$ cat src/rtl/fifo_pkg.sv
// Shared constants and helpers for the fifo_sync_wm elastic buffer and its benches.
package fifo_pkg;

  localparam int unsigned DATA_WIDTH_DEF = 10;
  localparam int unsigned ADDR_SIZE_DEF  = 3;
  localparam int unsigned COUNT_W_DEF    = ADDR_SIZE_DEF + 1;

  // Ceiling log2, used by benches to derive ADDR_SIZE from a depth.
  function automatic int unsigned clog2(input int unsigned n);
    int unsigned r;
    r = 0;
    while ((32'd1 << r) < n) r = r + 1;
    return r;
  endfunction

  // Occupancy needs one extra bit so that DEPTH itself is representable.
  function automatic int unsigned count_width(input int unsigned addr_size);
    return addr_size + 1;
  endfunction

endpackage

$ cat src/rtl/fifo_mem_dp.sv
// Dual-port register file: synchronous write, registered read, no reset on storage.
module fifo_mem_dp #(
  parameter int unsigned DATA_WIDTH = 10,
  parameter int unsigned ADDR_SIZE  = 3,
  parameter int unsigned DEPTH      = 8
) (
  input  logic                  clk,
  input  logic                  wr_enb,
  input  logic [ADDR_SIZE-1:0]  wr_addr,
  input  logic [DATA_WIDTH-1:0] data_in,
  input  logic                  rd_enb,
  input  logic [ADDR_SIZE-1:0]  rd_addr,
  output logic [DATA_WIDTH-1:0] data_out
);

  logic [DATA_WIDTH-1:0] mem_q [DEPTH];
  logic [DATA_WIDTH-1:0] mem_d [DEPTH];
  logic [DATA_WIDTH-1:0] rd_data_q;
  logic [DATA_WIDTH-1:0] rd_data_d;

  // Read sees pre-write contents, so a same-address write/read returns the old word.
  always_comb begin
    mem_d     = mem_q;
    rd_data_d = rd_data_q;
    if (wr_enb) mem_d[wr_addr] = data_in;
    if (rd_enb) rd_data_d = mem_q[rd_addr];
  end

  always_ff @(posedge clk) begin
    mem_q     <= mem_d;
    rd_data_q <= rd_data_d;
  end

  assign data_out = rd_data_q;

endmodule

$ cat src/rtl/fifo_sync_wm.sv
// Synchronous FIFO with occupancy count, watermarks and sticky error flags.
// Optional peak-occupancy monitor enabled by defining FIFO_PEAK_MON_EN.
module fifo_sync_wm
  import fifo_pkg::*;
#(
  parameter int unsigned DATA_WIDTH = DATA_WIDTH_DEF,
  parameter int unsigned ADDR_SIZE  = ADDR_SIZE_DEF,
  parameter int unsigned DEPTH      = 8,
  parameter int unsigned AF_TH      = 6,
  parameter int unsigned AE_TH      = 2
) (
  input  logic                  clk,
  input  logic                  rst,
  input  logic                  wr_enb,
  input  logic [DATA_WIDTH-1:0] data_in,
  input  logic                  rd_enb,
  output logic [DATA_WIDTH-1:0] data_out,
  output logic                  valid_out,
  output logic                  full,
  output logic                  empty,
  output logic                  almost_full,
  output logic                  almost_empty,
  output logic [ADDR_SIZE:0]    count,
  output logic                  err_overflow,
  output logic                  err_underflow,
  output logic [ADDR_SIZE:0]    max_count
);

  localparam int unsigned CNT_W = count_width(ADDR_SIZE);

  if (DEPTH != (1 << ADDR_SIZE)) begin : g_depth_chk
    $error("fifo_sync_wm: DEPTH must equal 2**ADDR_SIZE");
  end

  logic [ADDR_SIZE-1:0]  wr_ptr_q, wr_ptr_d;
  logic [ADDR_SIZE-1:0]  rd_ptr_q, rd_ptr_d;
  logic [CNT_W-1:0]      count_q, count_d;
  logic                  valid_q, valid_d;
  logic                  ovf_q, ovf_d;
  logic                  udf_q, udf_d;
  logic                  rd_seen_q, rd_seen_d;
  logic                  wr_ok, rd_ok;
  logic [DATA_WIDTH-1:0] mem_rd_data;

  assign full         = (count_q == CNT_W'(DEPTH));
  assign empty        = (count_q == '0);
  assign almost_full  = (count_q >= CNT_W'(AF_TH));
  assign almost_empty = (count_q <= CNT_W'(AE_TH));

  // A read frees a slot in the same cycle, so a full FIFO still accepts a paired write.
  always_comb begin
    rd_ok     = rd_enb & ~empty;
    wr_ok     = wr_enb & (~full | rd_ok);
    wr_ptr_d  = wr_ptr_q;
    rd_ptr_d  = rd_ptr_q;
    count_d   = count_q;
    valid_d   = rd_ok;
    rd_seen_d = rd_seen_q | rd_ok;
    ovf_d     = ovf_q | (wr_enb & ~wr_ok);
    udf_d     = udf_q | (rd_enb & ~rd_ok);
    if (wr_ok) wr_ptr_d = wr_ptr_q + ADDR_SIZE'(1);
    if (rd_ok) rd_ptr_d = rd_ptr_q + ADDR_SIZE'(1);
    case ({wr_ok, rd_ok})
      2'b10:   count_d = count_q + CNT_W'(1);
      2'b01:   count_d = count_q - CNT_W'(1);
      default: count_d = count_q;
    endcase
  end

  always_ff @(posedge clk) begin
    if (rst) begin
      wr_ptr_q  <= '0;
      rd_ptr_q  <= '0;
      count_q   <= '0;
      valid_q   <= 1'b0;
      rd_seen_q <= 1'b0;
      ovf_q     <= 1'b0;
      udf_q     <= 1'b0;
    end else begin
      wr_ptr_q  <= wr_ptr_d;
      rd_ptr_q  <= rd_ptr_d;
      count_q   <= count_d;
      valid_q   <= valid_d;
      rd_seen_q <= rd_seen_d;
      ovf_q     <= ovf_d;
      udf_q     <= udf_d;
    end
  end

  fifo_mem_dp #(
    .DATA_WIDTH (DATA_WIDTH),
    .ADDR_SIZE  (ADDR_SIZE),
    .DEPTH      (DEPTH)
  ) u_mem (
    .clk      (clk),
    .wr_enb   (wr_ok & ~rst),
    .wr_addr  (wr_ptr_q),
    .data_in  (data_in),
    .rd_enb   (rd_ok & ~rst),
    .rd_addr  (rd_ptr_q),
    .data_out (mem_rd_data)
  );

  // Storage has no reset; data_out reads as zero until the first pop after reset.
  assign data_out      = rd_seen_q ? mem_rd_data : '0;
  assign valid_out     = valid_q;
  assign count         = count_q;
  assign err_overflow  = ovf_q;
  assign err_underflow = udf_q;

`ifdef FIFO_PEAK_MON_EN
  logic [CNT_W-1:0] max_count_q, max_count_d;

  always_comb begin
    max_count_d = (count_d > max_count_q) ? count_d : max_count_q;
  end

  always_ff @(posedge clk) begin
    if (rst) max_count_q <= '0;
    else     max_count_q <= max_count_d;
  end

  assign max_count = max_count_q;
`else
  assign max_count = '0;
`endif

endmodule

$ cat config.mk
export PLATFORM = ihp-sg13g2
export DESIGN_NAME = fifo_sync_wm
export DESIGN_NICKNAME = d
export VERILOG_FILES = /design/src/rtl/fifo_pkg.sv /design/src/rtl/fifo_mem_dp.sv /design/src/rtl/fifo_sync_wm.sv
export SDC_FILE = /design/constraint.sdc
export NUM_CORES = 1
export LEC_CHECK = 0
export ABC_AREA = 1
export ABC_CLOCK_PERIOD_IN_PS = 3700
export BUFFER_PORTS_ARGS = -buffer_cell sg13g2_buf_2
export CORE_MARGIN = 20
export CORE_UTILIZATION = 61
export DETAILED_ROUTE_END_ITERATION = 6
export HOLD_SLACK_MARGIN = 0.08
export PLACE_DENSITY = 0.83
export RECOVER_POWER = 100
export SYNTH_ARGS = -nofsm -noshare
export SYNTH_HDL_FRONTEND = slang
export SYNTH_SLANG_ARGS = --single-unit
$ cat constraint.sdc
create_clock -name clk -period 3.7 [get_ports clk]
set_clock_uncertainty 0.1 [all_clocks]
set_input_delay 0.185 -clock clk [delete_from_list [all_inputs] [get_ports clk]]
set_output_delay 0.185 -clock clk [all_outputs]
set_load 0.05 [all_outputs]
==> qor.yml, run 1 <==
drcViolationCount: 0
ys_seq_elements: 104
ys_seq_area_frac: 0.5367
synth_flop_cell: "dfrbpq_1"
worstPathRequired_ns: 3.80
slew_headroom: 0.7289
layout_min_cycle_time_ns: 2.092
critPathLaunchType: "flip-flop"
p_comb_frac: 0.189
nets: 753
postCtsResizedCells: 0
fp.dieH_um: 164.8
fp-row-count: 32
cts_setup_buffers: 0
routed_wl_um: 16940
wl_metal3_um: 6736
p_int_w: 0.002379
htreeDepth: 4
cp.arrival_ns: 2.19
ys_top_cells_by_area: "dfrbpq_1 54%, o21ai_1 9.5%, inv_1 5.5%, nand2_1 4.4%, mux2_1 4.2%"
drive_gt1_frac: 0.06846
holdBufCountCts: 14
cts_tree: "built"
grt_pass1_wl_um: 26540
io_pins: 39
die_area_um2: 27140
areaGrowthSynthToFinish_pct: 12.88
failed_checks: "max-fanout violations"
wl_metal2_um: 9432
switching_power_w: 0.0007552
num_antenna_cells: 0
postRouteAntennaNets: 0
routed_via_density: 5.573
max_freq_mhz: 477.9
nWellTaps: 0
setup_viol: 0
netlist_instances: 579
cts_buffers: 17
grt_max_degree: 17
pwr-share-clk: 0.192
drv_fanout: 1
yosysTopAreaCell: "dfrbpq_1"
p_leak_nw: 321.4
cts-root-buf: "buf_4"
setup_tns_ns: 0
clkTransAtPathRegs_ns: 0.04
antenna_found_initial: 0
synth_cell_types: 33
ir_worst_vdd_uv: 5153
hold_slack_ns: 0.1971
die_width_um: 164.8
max-cap-violations: 0
worstSetupPathType: "reg2reg"
p_per_area_nw_per_um2: 292.5
slew_viol_final: 0
design_power_total_w: 0.003135
core_um2: 15040
finalWorstSetupSlack_ns: 1.608
report.final.hold_viol_count: 0
fin_crit_sh: 0.5655
final_util: 0.7126
io_buffers: 34
tightest_slew_ns: 0.6797
overflow: 0
numClockSinks: 104
routabilityCongestion: 0.4705
place_ws_ns: 1.827
seq_power_share: 0.618
layout_common_cells: "104 x inv_1, 104 x dfrbpq_1, 104 x tiehi"
start_util: 0.6313
netlist_area_um2: 9493
yosysWarnings: 1
grt_usage: 0.08764
highest_layer: "Metal4"
dr.pass1.iters: 4
hp-class: "reg2reg"
wl_metal4_um: 770
grt_pass1_vias: 4058
clockBufferDepth: 2
synth_top_area_frac: 0.5367
drt-wirelength-per-cell_um: 22.74
switching_share: 0.2409
insertion_delay_ns: 0.34
dp_hpwl_um: 12930
num_vias: 4152
status: "complete, but fails checks"
worstSetupEndpointType: "flip-flop"
rsz0062_at_grt: "no"
crit_fanout: 8
drt_iter0_markers: 238
syn_area_per_cell_um2: 16.40
-- power by group through the flow --
stage | clock network (W) | logic [W] | registers (W)
after floorplan | 0 | 0.000447 | 0.00195
after global placement | 0 | 0.000582 | 0.00194
after detailed placement | 0 | 0.000597 | 0.00196
after CTS | 0.000611 | 0.000613 | 0.00194
after global routing | 0.000652 | 0.000660 | 0.00196
final | 0.000603 | 0.000594 | 0.00194
-- sequential cells by signal (all words and copies together), names as in the netlist --
register	cells
u_mem.mem_q	80
u_mem.data_out	10
count	4
rd_ptr_q	3
wr_ptr_q	3
err_overflow	1
err_underflow	1
rd_seen_q	1
valid_out	1
-- final cells by class --
type	count	area, um2
clock inverter	8	43.55
tie	108	783.8
sequential	104	5095
multi-input combinational	327	3108
clock buffer	17	391.9
timing repair buffer	82	745.7
inverter	99	547.9
fill	713	4322
-- cell usage after synthesis (all sizes together), types with 2 or more instances --
library cell / count
nand3: 23
dfrbpq: 104
a21oi: 38
nor2: 20
mux2: 22
nand2b: 3
xnor2: 3
a22oi: 6
inv: 99
nor2b: 2
nand2: 89
o21ai: 99
nor3: 11
buf: 47
a221oi: 6
-- stage by stage --
stage	cell area, um2	instances
finish	10720	745
detailed placement	10210	706
global placement	10210	706
floorplan	10260	685
CTS	10880	745
global route	10720	745
-- metal layers --
| metal | track usage | vias up |
|---|---|---|
| Metal1 | - | 2152 |
| Metal2 | 0.2369 | 1878 |
| Metal3 | 0.1239 | 122 |
| Metal4 | 0.003386 | 0 |
| Metal5 | 0 | - |
-- cells by family after synthesis --
kind of cell	Yosys count	share of synthesized area
compound gates	150	0.1483
other cells	2	0.001529
simple gates	151	0.1439
flops	104	0.5367
xor+xnor	4	0.006116
mux	22	0.04205
buf+inv	146	0.1214
-- path summary, 6_finish.rpt --
| kind | from | endpoint | depth (start not counted) | slack [ns] |
|---|---|---|---|---|
| min | u_mem.data_out[8] | u_mem.data_out[8] | 2 | 0.20 |
| max | count[2] | u_mem.mem_q[78] | 10 | 1.61 |
| max reg2reg | count[2] | u_mem.mem_q[78] | 10 | 1.61 |
| min reg2reg | u_mem.data_out[8] | u_mem.data_out[8] | 2 | 0.20 |
-- critical path, stage by stage (launching register included) --
cell	delay, ns
dfrbpq_1	0.27
nor4_1	0.11
nand2b_2	0.04
nand2_1	0.12
inv_4	0.05
nand3_1	0.14
nor3_1	0.50
buf_1	0.27
buf_1	0.20
nand2_1	0.10
o21ai_1	0.06
Note: power is estimated with default switching activity, not from simulation.
==> run 2: changes to the inputs <==
- ABC_AREA: 1 -> 0
- ABC_CLOCK_PERIOD_IN_PS: 3700 -> 2100
- CORE_UTILIZATION: 61 -> 59
- PLACE_DENSITY: 0.83 -> 0.81
- clock period: 3.7 -> 2.1 ns (I/O delays scaled with it)
==> run 2 against run 1 <==
Net effect:
- the run still ends with max-fanout violations unresolved
- sequential power rose by 65%
- register-to-register slack lost 1.4 ns
- utilization decreased by 1.2 points
- final area is 0.88% lower
- critical path type unchanged
- sequential cell count is the same
- combinational power shrank 2%
==> qor.yml, run 2 <==
status: "complete, but fails checks"  # unchanged
failed_checks: "max-fanout violations"  # unchanged
rsz0062_at_grt: "no"  # unchanged
cts_setup_buffers: 0  # unchanged
reg2reg_depth: 5  # was 10
reg2reg_to: "u_mem.mem_q[71]"  # was u_mem.mem_q[78]
netlist_area_um2: 9297  # was 9493 um2
antenna_found_initial: 0  # unchanged
path_buf_inv: 1  # was 3
fp.dieH_um: 165.5  # was 164.8 um
syn_area_per_cell_um2: 24.40  # was 16.40 um2
p_int_w: 0.004024  # was 0.002379 W
nets: 552  # was 753
seq_power_share: 0.662  # was 0.618
drt_iter0_markers: 172  # was 238
yosysTopAreaCell: "dfrbpq_1"  # unchanged
cp.arrival_ns: 1.97  # was 2.19 ns
ys_seq_elements: 104  # unchanged
synth_cell_types: 30  # was 33
design_power_total_w: 0.004855  # was 0.003135 W
routabilityCongestion: 0.4895  # was 0.4705
max_freq_mhz: 540.2  # was 477.9 MHz
hold_slack_ns: 0.1827  # was 0.1971 ns
clkTransAtPathRegs_ns: 0.04  # about the same
yosysMostFrequentCell: "mux2_1"  # was dfrbpq_1
routed_wl_um: 14260  # was 16940 um
finalWorstSetupSlack_ns: 0.2489  # was 1.608 ns
num_vias: 3088  # was 4152
crit_fanout: 8  # unchanged
io_pins: 39  # unchanged
holdBufCountCts: 14  # unchanged
drcViolationCount: 0  # unchanged
hp-class: "reg2reg"  # unchanged
fp-row-count: 32  # unchanged
layout_common_cells: "131 x mux2_1, 104 x dfrbpq_1, 104 x tiehi"  # was 104 x inv_1, 104 x dfrbpq_1, 104 x tiehi
worstSetupEndpointType: "flip-flop"  # unchanged
slew_viol_final: 0  # unchanged
max-cap-violations: 0  # unchanged
worstPathRequired_ns: 2.22  # was 3.80 ns
cts-root-buf: "buf_4"  # unchanged
cts_tree: "built"  # unchanged
yosysWarnings: 1  # unchanged
drt-wirelength-per-cell_um: 26.21  # was 22.74 um
synth_top_cells_by_count: "131 x mux2_1, 104 x dfrbpq_1, 19 x buf_1"  # was 104 x dfrbpq_1, 99 x o21ai_1, 96 x inv_1
dp_hpwl_um: 10560  # was 12930 um
setup_viol: 0  # unchanged
timing.rr.start: "count[0]"  # was count[2]
cts_buffers: 17  # unchanged
nWellTaps: 0  # unchanged
htreeDepth: 4  # unchanged
slew_headroom: 0.7044  # was 0.7289
fin_area_um2: 10620  # was 10720 um2
critPathLaunchType: "flip-flop"  # unchanged
switching_power_w: 0.0008304  # was 0.0007552 W
grt_pass1_wl_um: 22240  # was 26540 um
grt_usage: 0.07391  # was 0.08764
drive_gt1_frac: 0.05515  # was 0.06846
place_ws_ns: 0.3535  # was 1.827 ns
postCtsResizedCells: 0  # unchanged
ir_worst_vdd_uv: 9037  # was 5153 uV
ys_seq_area_frac: 0.5480  # was 0.5367
synth_flop_cell: "dfrbpq_1"  # unchanged
grt_pass1_vias: 3330  # was 4058
switching_share: 0.1710  # was 0.2409
layout_min_cycle_time_ns: 1.851  # was 2.092 ns
largest_reg_flops: 80  # unchanged
overflow: 0  # unchanged
cp_top_family: "simple AND/OR/NAND/NOR gates"  # unchanged
postRouteAntennaNets: 0  # unchanged
r2r_setup_slack_ns: 0.25  # was 1.61 ns
p_comb_frac: 0.121  # was 0.189
setup_tns_ns: 0  # unchanged
insertion_delay_ns: 0.34  # about the same
fin_crit_sh: 0.8815  # was 0.5655
place_area_um2: 10030  # was 10210 um2
ys_top_cells_by_area: "dfrbpq_1 55%, mux2_1 26%, mux4_1 4.1%, buf_8 2.8%, buf_1 1.5%"  # was dfrbpq_1 54%, o21ai_1 9.5%, inv_1 5.5%, nand2_1 4.4%, mux2_1 4.2%
num_antenna_cells: 0  # unchanged
critPathSlowestCell: "nand4_1"  # was nor3_1
clockBufferDepth: 2  # unchanged
numClockSinks: 104  # unchanged
worstSetupPathType: "reg2reg"  # unchanged
routed_via_density: 5.676  # was 5.573
core_um2: 15150  # was 15040 um2
synth_top_area_frac: 0.5480  # was 0.5367
min_to: "err_underflow"  # was u_mem.data_out[8]
min-delay-start: "err_underflow"  # was u_mem.data_out[8]
grt_max_degree: 17  # unchanged
p_per_area_nw_per_um2: 457.1  # was 292.5 nW/um2
layout_commonest_cell: "mux2_1"
pwr-share-clk: 0.218  # was 0.192
largest_register: "u_mem.mem_q"  # unchanged
netlist_instances: 381  # was 579
die_width_um: 165.5  # was 164.8 um
io_buffers: 34  # unchanged
nFillCells: 667  # was 713
critPathMaxStageDelay_ns: 0.64  # was 0.50 ns
tightest_slew_ns: 0.7413  # was 0.6797 ns
crit_path_cell_trace: "nand2b_1 -> or4_1 -> nand4_1 -> buf_1 -> mux2_1"  # was nor4_1 -> nand2b_2 -> nand2_1 -> inv_4 -> nand3_1 -> nor3_1 -> buf_1 -> buf_1 -> nand2_1 -> o21ai_1
whs_path_depth: 2  # unchanged
die_area_um2: 27400  # was 27140 um2
areaGrowthSynthToFinish_pct: 14.25  # was 12.88%
dr.pass1.iters: 4  # unchanged
drv_fanout: 1  # unchanged
p_leak_nw: 349.2  # was 321.4 nW
start_util: 0.6135  # was 0.6313
report.final.hold_viol_count: 0  # unchanged
==> run 2: kinds of logic after synthesis <==
logic type	Yosys count	synth area share
AOI/OAI and AO/OA	19	0.02147
xor gates and xnor gates	4	0.006245
buffers and inverters	49	0.06265
DFF	104	0.5480
muxes	141	0.2966
other	2	0.001561
and+or+nand+nor	62	0.06343
==> run 2: per-stage QoR <==
stage          std cells    util
6_report             544  0.7009
5_1_grt              544  0.7009
4_1_cts              544  0.7057
3_5_place_dp         505  0.6619
3_3_place_gp         505  0.6619
2_1_floorplan        487       -
==> run 2: how the worst max path moves through the flow <==
stage                         from         endpoint  slack (ns)  cells past startpoint
final                     count[0]  u_mem.mem_q[71]        0.25                      5
after global routing      count[0]  u_mem.mem_q[71]        0.16                      5
after CTS                 count[0]  u_mem.mem_q[25]        0.33                      5
after detailed placement  count[0]  u_mem.mem_q[25]        0.35                      5
after global placement    count[0]  u_mem.mem_q[25]        0.41                      5
after floorplan           count[0]     err_overflow        0.54                      5
==> run 2: layout make-up <==
cell class,count,area [um2],area share
Clock buffer,17,391.9,0.03690
Inverter,8,43.55,0.004100
Timing Repair Buffer,73,680.4,0.06406
Sequential cell,104,5095,0.4797
Clock inverter,8,43.55,0.004100
Multi-Input combinational cell,226,3583,0.3374
Tie cell,108,783.8,0.07380
==> run 2: worst reg2reg max path: stages (launching register included) <==
cell,delay [ns]
dfrbpq_1,0.25
nand2b_1,0.14
or4_1,0.18
nand4_1,0.64
buf_1,0.25
mux2_1,0.16
==> run 2: power by group through the flow <==
stage                     Sequential, W  Combinational (W)  Clock, W
after CTS                       0.00322           0.000597   0.00108
final                           0.00321           0.000585   0.00106
after floorplan                 0.00320           0.000498         0
after global placement          0.00324           0.000565         0
after detailed placement        0.00325           0.000577         0
after global routing            0.00324           0.000633   0.00114
==> run 2: metal layers <==
| layer | vias up | track usage | share of wire | routed length, um |
|---|---|---|---|---|
| Metal1 | 1657 | - | - | - |
| Metal2 | 1391 | 0.1843 | 0.55 | 7905 |
| Metal3 | 40 | 0.1185 | 0.44 | 6219 |
| Metal4 | 0 | 0 | 0.0092 | 131 |
| Metal5 | - | 0 | 0 | 0 |
==> run 3: changes to the inputs <==
- CORE_ASPECT_RATIO: default -> 1.4
- CTS_CLUSTER_DIAMETER: default -> 100
==> run 3 against run 2 <==
Net effect:
- the run still ends with max-fanout violations unresolved
- sequential share of layout area decreased by 1.7 points
- worst hold slack better by 0.013 ns
- highest routed layer unchanged
- sequential cell count is the same
- setup slack better by 0.053 ns
- largest power group unchanged
- via count increased by 3.3%
==> qor.yml, run 3 (synthesized netlist as in run 2, its figures left out) <==
p_per_area_nw_per_um2: 502.7  # was 457.1 nW/um2
worstPathRequired_ns: 2.18  # was 2.22 ns
areaGrowthSynthToFinish_pct: 18.34  # was 14.25%
critPathMaxStageDelay_ns: 0.33  # was 0.64 ns
drive_gt1_frac: 0.05861  # was 0.05515
io_buffers: 34  # unchanged
die_area_um2: 27540  # was 27400 um2
routabilityCongestion: 0.5052  # was 0.4895
start_util: 0.6129  # was 0.6135
nets: 554  # was 552
largest_reg_flops: 80  # unchanged
tightest_slew_ns: 0.6994  # was 0.7413 ns
hp-class: "reg2reg"  # unchanged
worstSetupEndpointType: "flip-flop"  # unchanged
postRouteAntennaNets: 0  # unchanged
crit_top_cell: "buf_1"
cts-root-buf: "buf_8"  # was buf_4
p_leak_nw: 337.8  # was 349.2 nW
nWellTaps: 0  # unchanged
dr.pass1.iters: 4  # unchanged
place_ws_ns: 0.3684  # was 0.3535 ns
cp.arrival_ns: 1.88  # was 1.97 ns
critPathSlowestCell: "nor2_1"  # was nand4_1
largest_register: "u_mem.mem_q"  # unchanged
multiInputGateArea_um2: 3583  # unchanged
cp_top_family: "simple AND/OR/NAND/NOR gates"  # unchanged
dp_hpwl_um: 11010  # was 10560 um
grt_pass1_wl_um: 23310  # was 22240 um
numClockSinks: 104  # unchanged
fp.dieH_um: 188.5  # was 165.5 um
critPathLaunchType: "flip-flop"  # unchanged
layout_min_cycle_time_ns: 1.798  # was 1.851 ns
crit_fanout: 7  # was 8
drv_fanout: 1  # unchanged
layout_common_cells: "131 x mux2_1, 104 x dfrbpq_1, 104 x tiehi"  # unchanged
core_um2: 15170  # was 15150 um2
drcViolationCount: 0  # unchanged
setup_viol: 0  # unchanged
cts_buffers: 17  # unchanged
switching_power_w: 0.0009338  # was 0.0008304 W
insertion_delay_ns: 0.30  # was 0.34 ns
grt_pass1_vias: 3366  # was 3330
p_comb_frac: 0.109  # was 0.121
failed_checks: "max-fanout violations"  # unchanged
drt_iter0_markers: 109  # was 172
grt_max_degree: 17  # unchanged
slew_viol_final: 0  # unchanged
finalWorstSetupSlack_ns: 0.3022  # was 0.2489 ns
ir_worst_vdd_uv: 3584  # was 9037 uV
max-cap-violations: 0  # unchanged
switching_share: 0.1688  # was 0.1710
cts_setup_buffers: 0  # unchanged
layout_commonest_cell: "mux2_1"  # unchanged
num_vias: 3189  # was 3088
antenna_found_initial: 0  # unchanged
grt_usage: 0.07639  # was 0.07391
num_antenna_cells: 0  # unchanged
nFillCells: 635  # was 667
seq_power_share: 0.581  # was 0.662
path_buf_inv: 2  # was 1
overflow: 0  # unchanged
routed_wl_um: 15010  # was 14260 um
slew_headroom: 0.7211  # was 0.7044
report.final.hold_viol_count: 0  # unchanged
io_pins: 39  # unchanged
p_int_w: 0.004597  # was 0.004024 W
rsz0062_at_grt: "no"  # unchanged
crit_path_cell_trace: "buf_1 -> or4_1 -> nand2_1 -> nor2_1 -> buf_1 -> mux2_1"  # was nand2b_1 -> or4_1 -> nand4_1 -> buf_1 -> mux2_1
setup_tns_ns: 0  # unchanged
ff_latch_area_um2: 5095  # unchanged
worstSetupPathType: "reg2reg"  # unchanged
pwr-share-clk: 0.310  # was 0.218
cts_tree: "built"  # unchanged
routed_via_density: 5.841  # was 5.676
fp-row-count: 38  # was 32
clockBufferDepth: 2  # unchanged
die_width_um: 146.1  # was 165.5 um
status: "complete, but fails checks"  # unchanged
max_freq_mhz: 556.2  # was 540.2 MHz
hold_slack_ns: 0.1958  # was 0.1827 ns
htreeDepth: 4  # unchanged
fin_crit_sh: 0.8561  # was 0.8815
clkTransAtPathRegs_ns: 0.03  # was 0.04 ns
drt-wirelength-per-cell_um: 27.49  # was 26.21 um
## run 3: changes by cell type in the layout (fill, tap and decap cells not counted), sizes merged
cell / before / now
buf: 76 / 78
## run 3: path summary, 6_finish.rpt
path	start	to	slack, ns	depth (start not counted)
worst max-delay path	count[2]	u_mem.data_out[5]	0.30	6
worst min-delay path	err_overflow	err_overflow	0.20	2
worst max register to register	count[2]	u_mem.data_out[5]	0.30	6
worst min register to register	err_overflow	err_overflow	0.20	2
## run 3: power by group through the flow
stage / Sequential (W) / Combinational (W) / Clock, W
floorplan: 0.00320 / 0.000498 / 0
global placement: 0.00323 / 0.000576 / 0
detailed placement: 0.00324 / 0.000589 / 0
CTS: 0.00322 / 0.000612 / 0.00173
global route: 0.00324 / 0.000650 / 0.00179
finish: 0.00322 / 0.000603 / 0.00171
## run 3: timing repair
action	4_1_cts	5_1_grt
hold buffers	14	0
gates resized for setup	0	0
endpoints found under the setup margin	0	0
hold endpoints to repair	88	0
## run 3: area by class of cell
class / count / share of cell area
Tie cell: 108 / 0.07124
Clock inverter: 8 / 0.003958
Sequential cell: 104 / 0.4631
Multi-Input combinational cell: 226 / 0.3257
Clock buffer: 17 / 0.06811
Timing Repair Buffer: 75 / 0.06398
Inverter: 8 / 0.003958
## run 3: routing by layer
layer,wire (um),global-route usage,vias to the layer above
Metal2,8591,0.2046,1466
Metal4,219,0,0
Metal3,6202,0.1120,53
Metal1,-,-,1670
Metal5,0,0,-
## run 3: per-stage QoR
stage | instances | util | total power (W) | instance area (um2)
2_1_floorplan | 487 | - | 0.003701 | 10070
3_3_place_gp | 507 | 0.6634 | 0.003806 | 10060
3_5_place_dp | 507 | 0.6634 | 0.003829 | 10060
4_1_cts | 546 | 0.7307 | 0.005564 | 11080
5_1_grt | 546 | 0.7254 | 0.005684 | 11000
6_report | 546 | 0.7254 | 0.005531 | 11000
## run 3: worst min-delay path, stage by stage (launching register included)
cell and delay, ns:
dfrbpq_1 0.18, a21oi_1 0.05, nor2_1 0.03
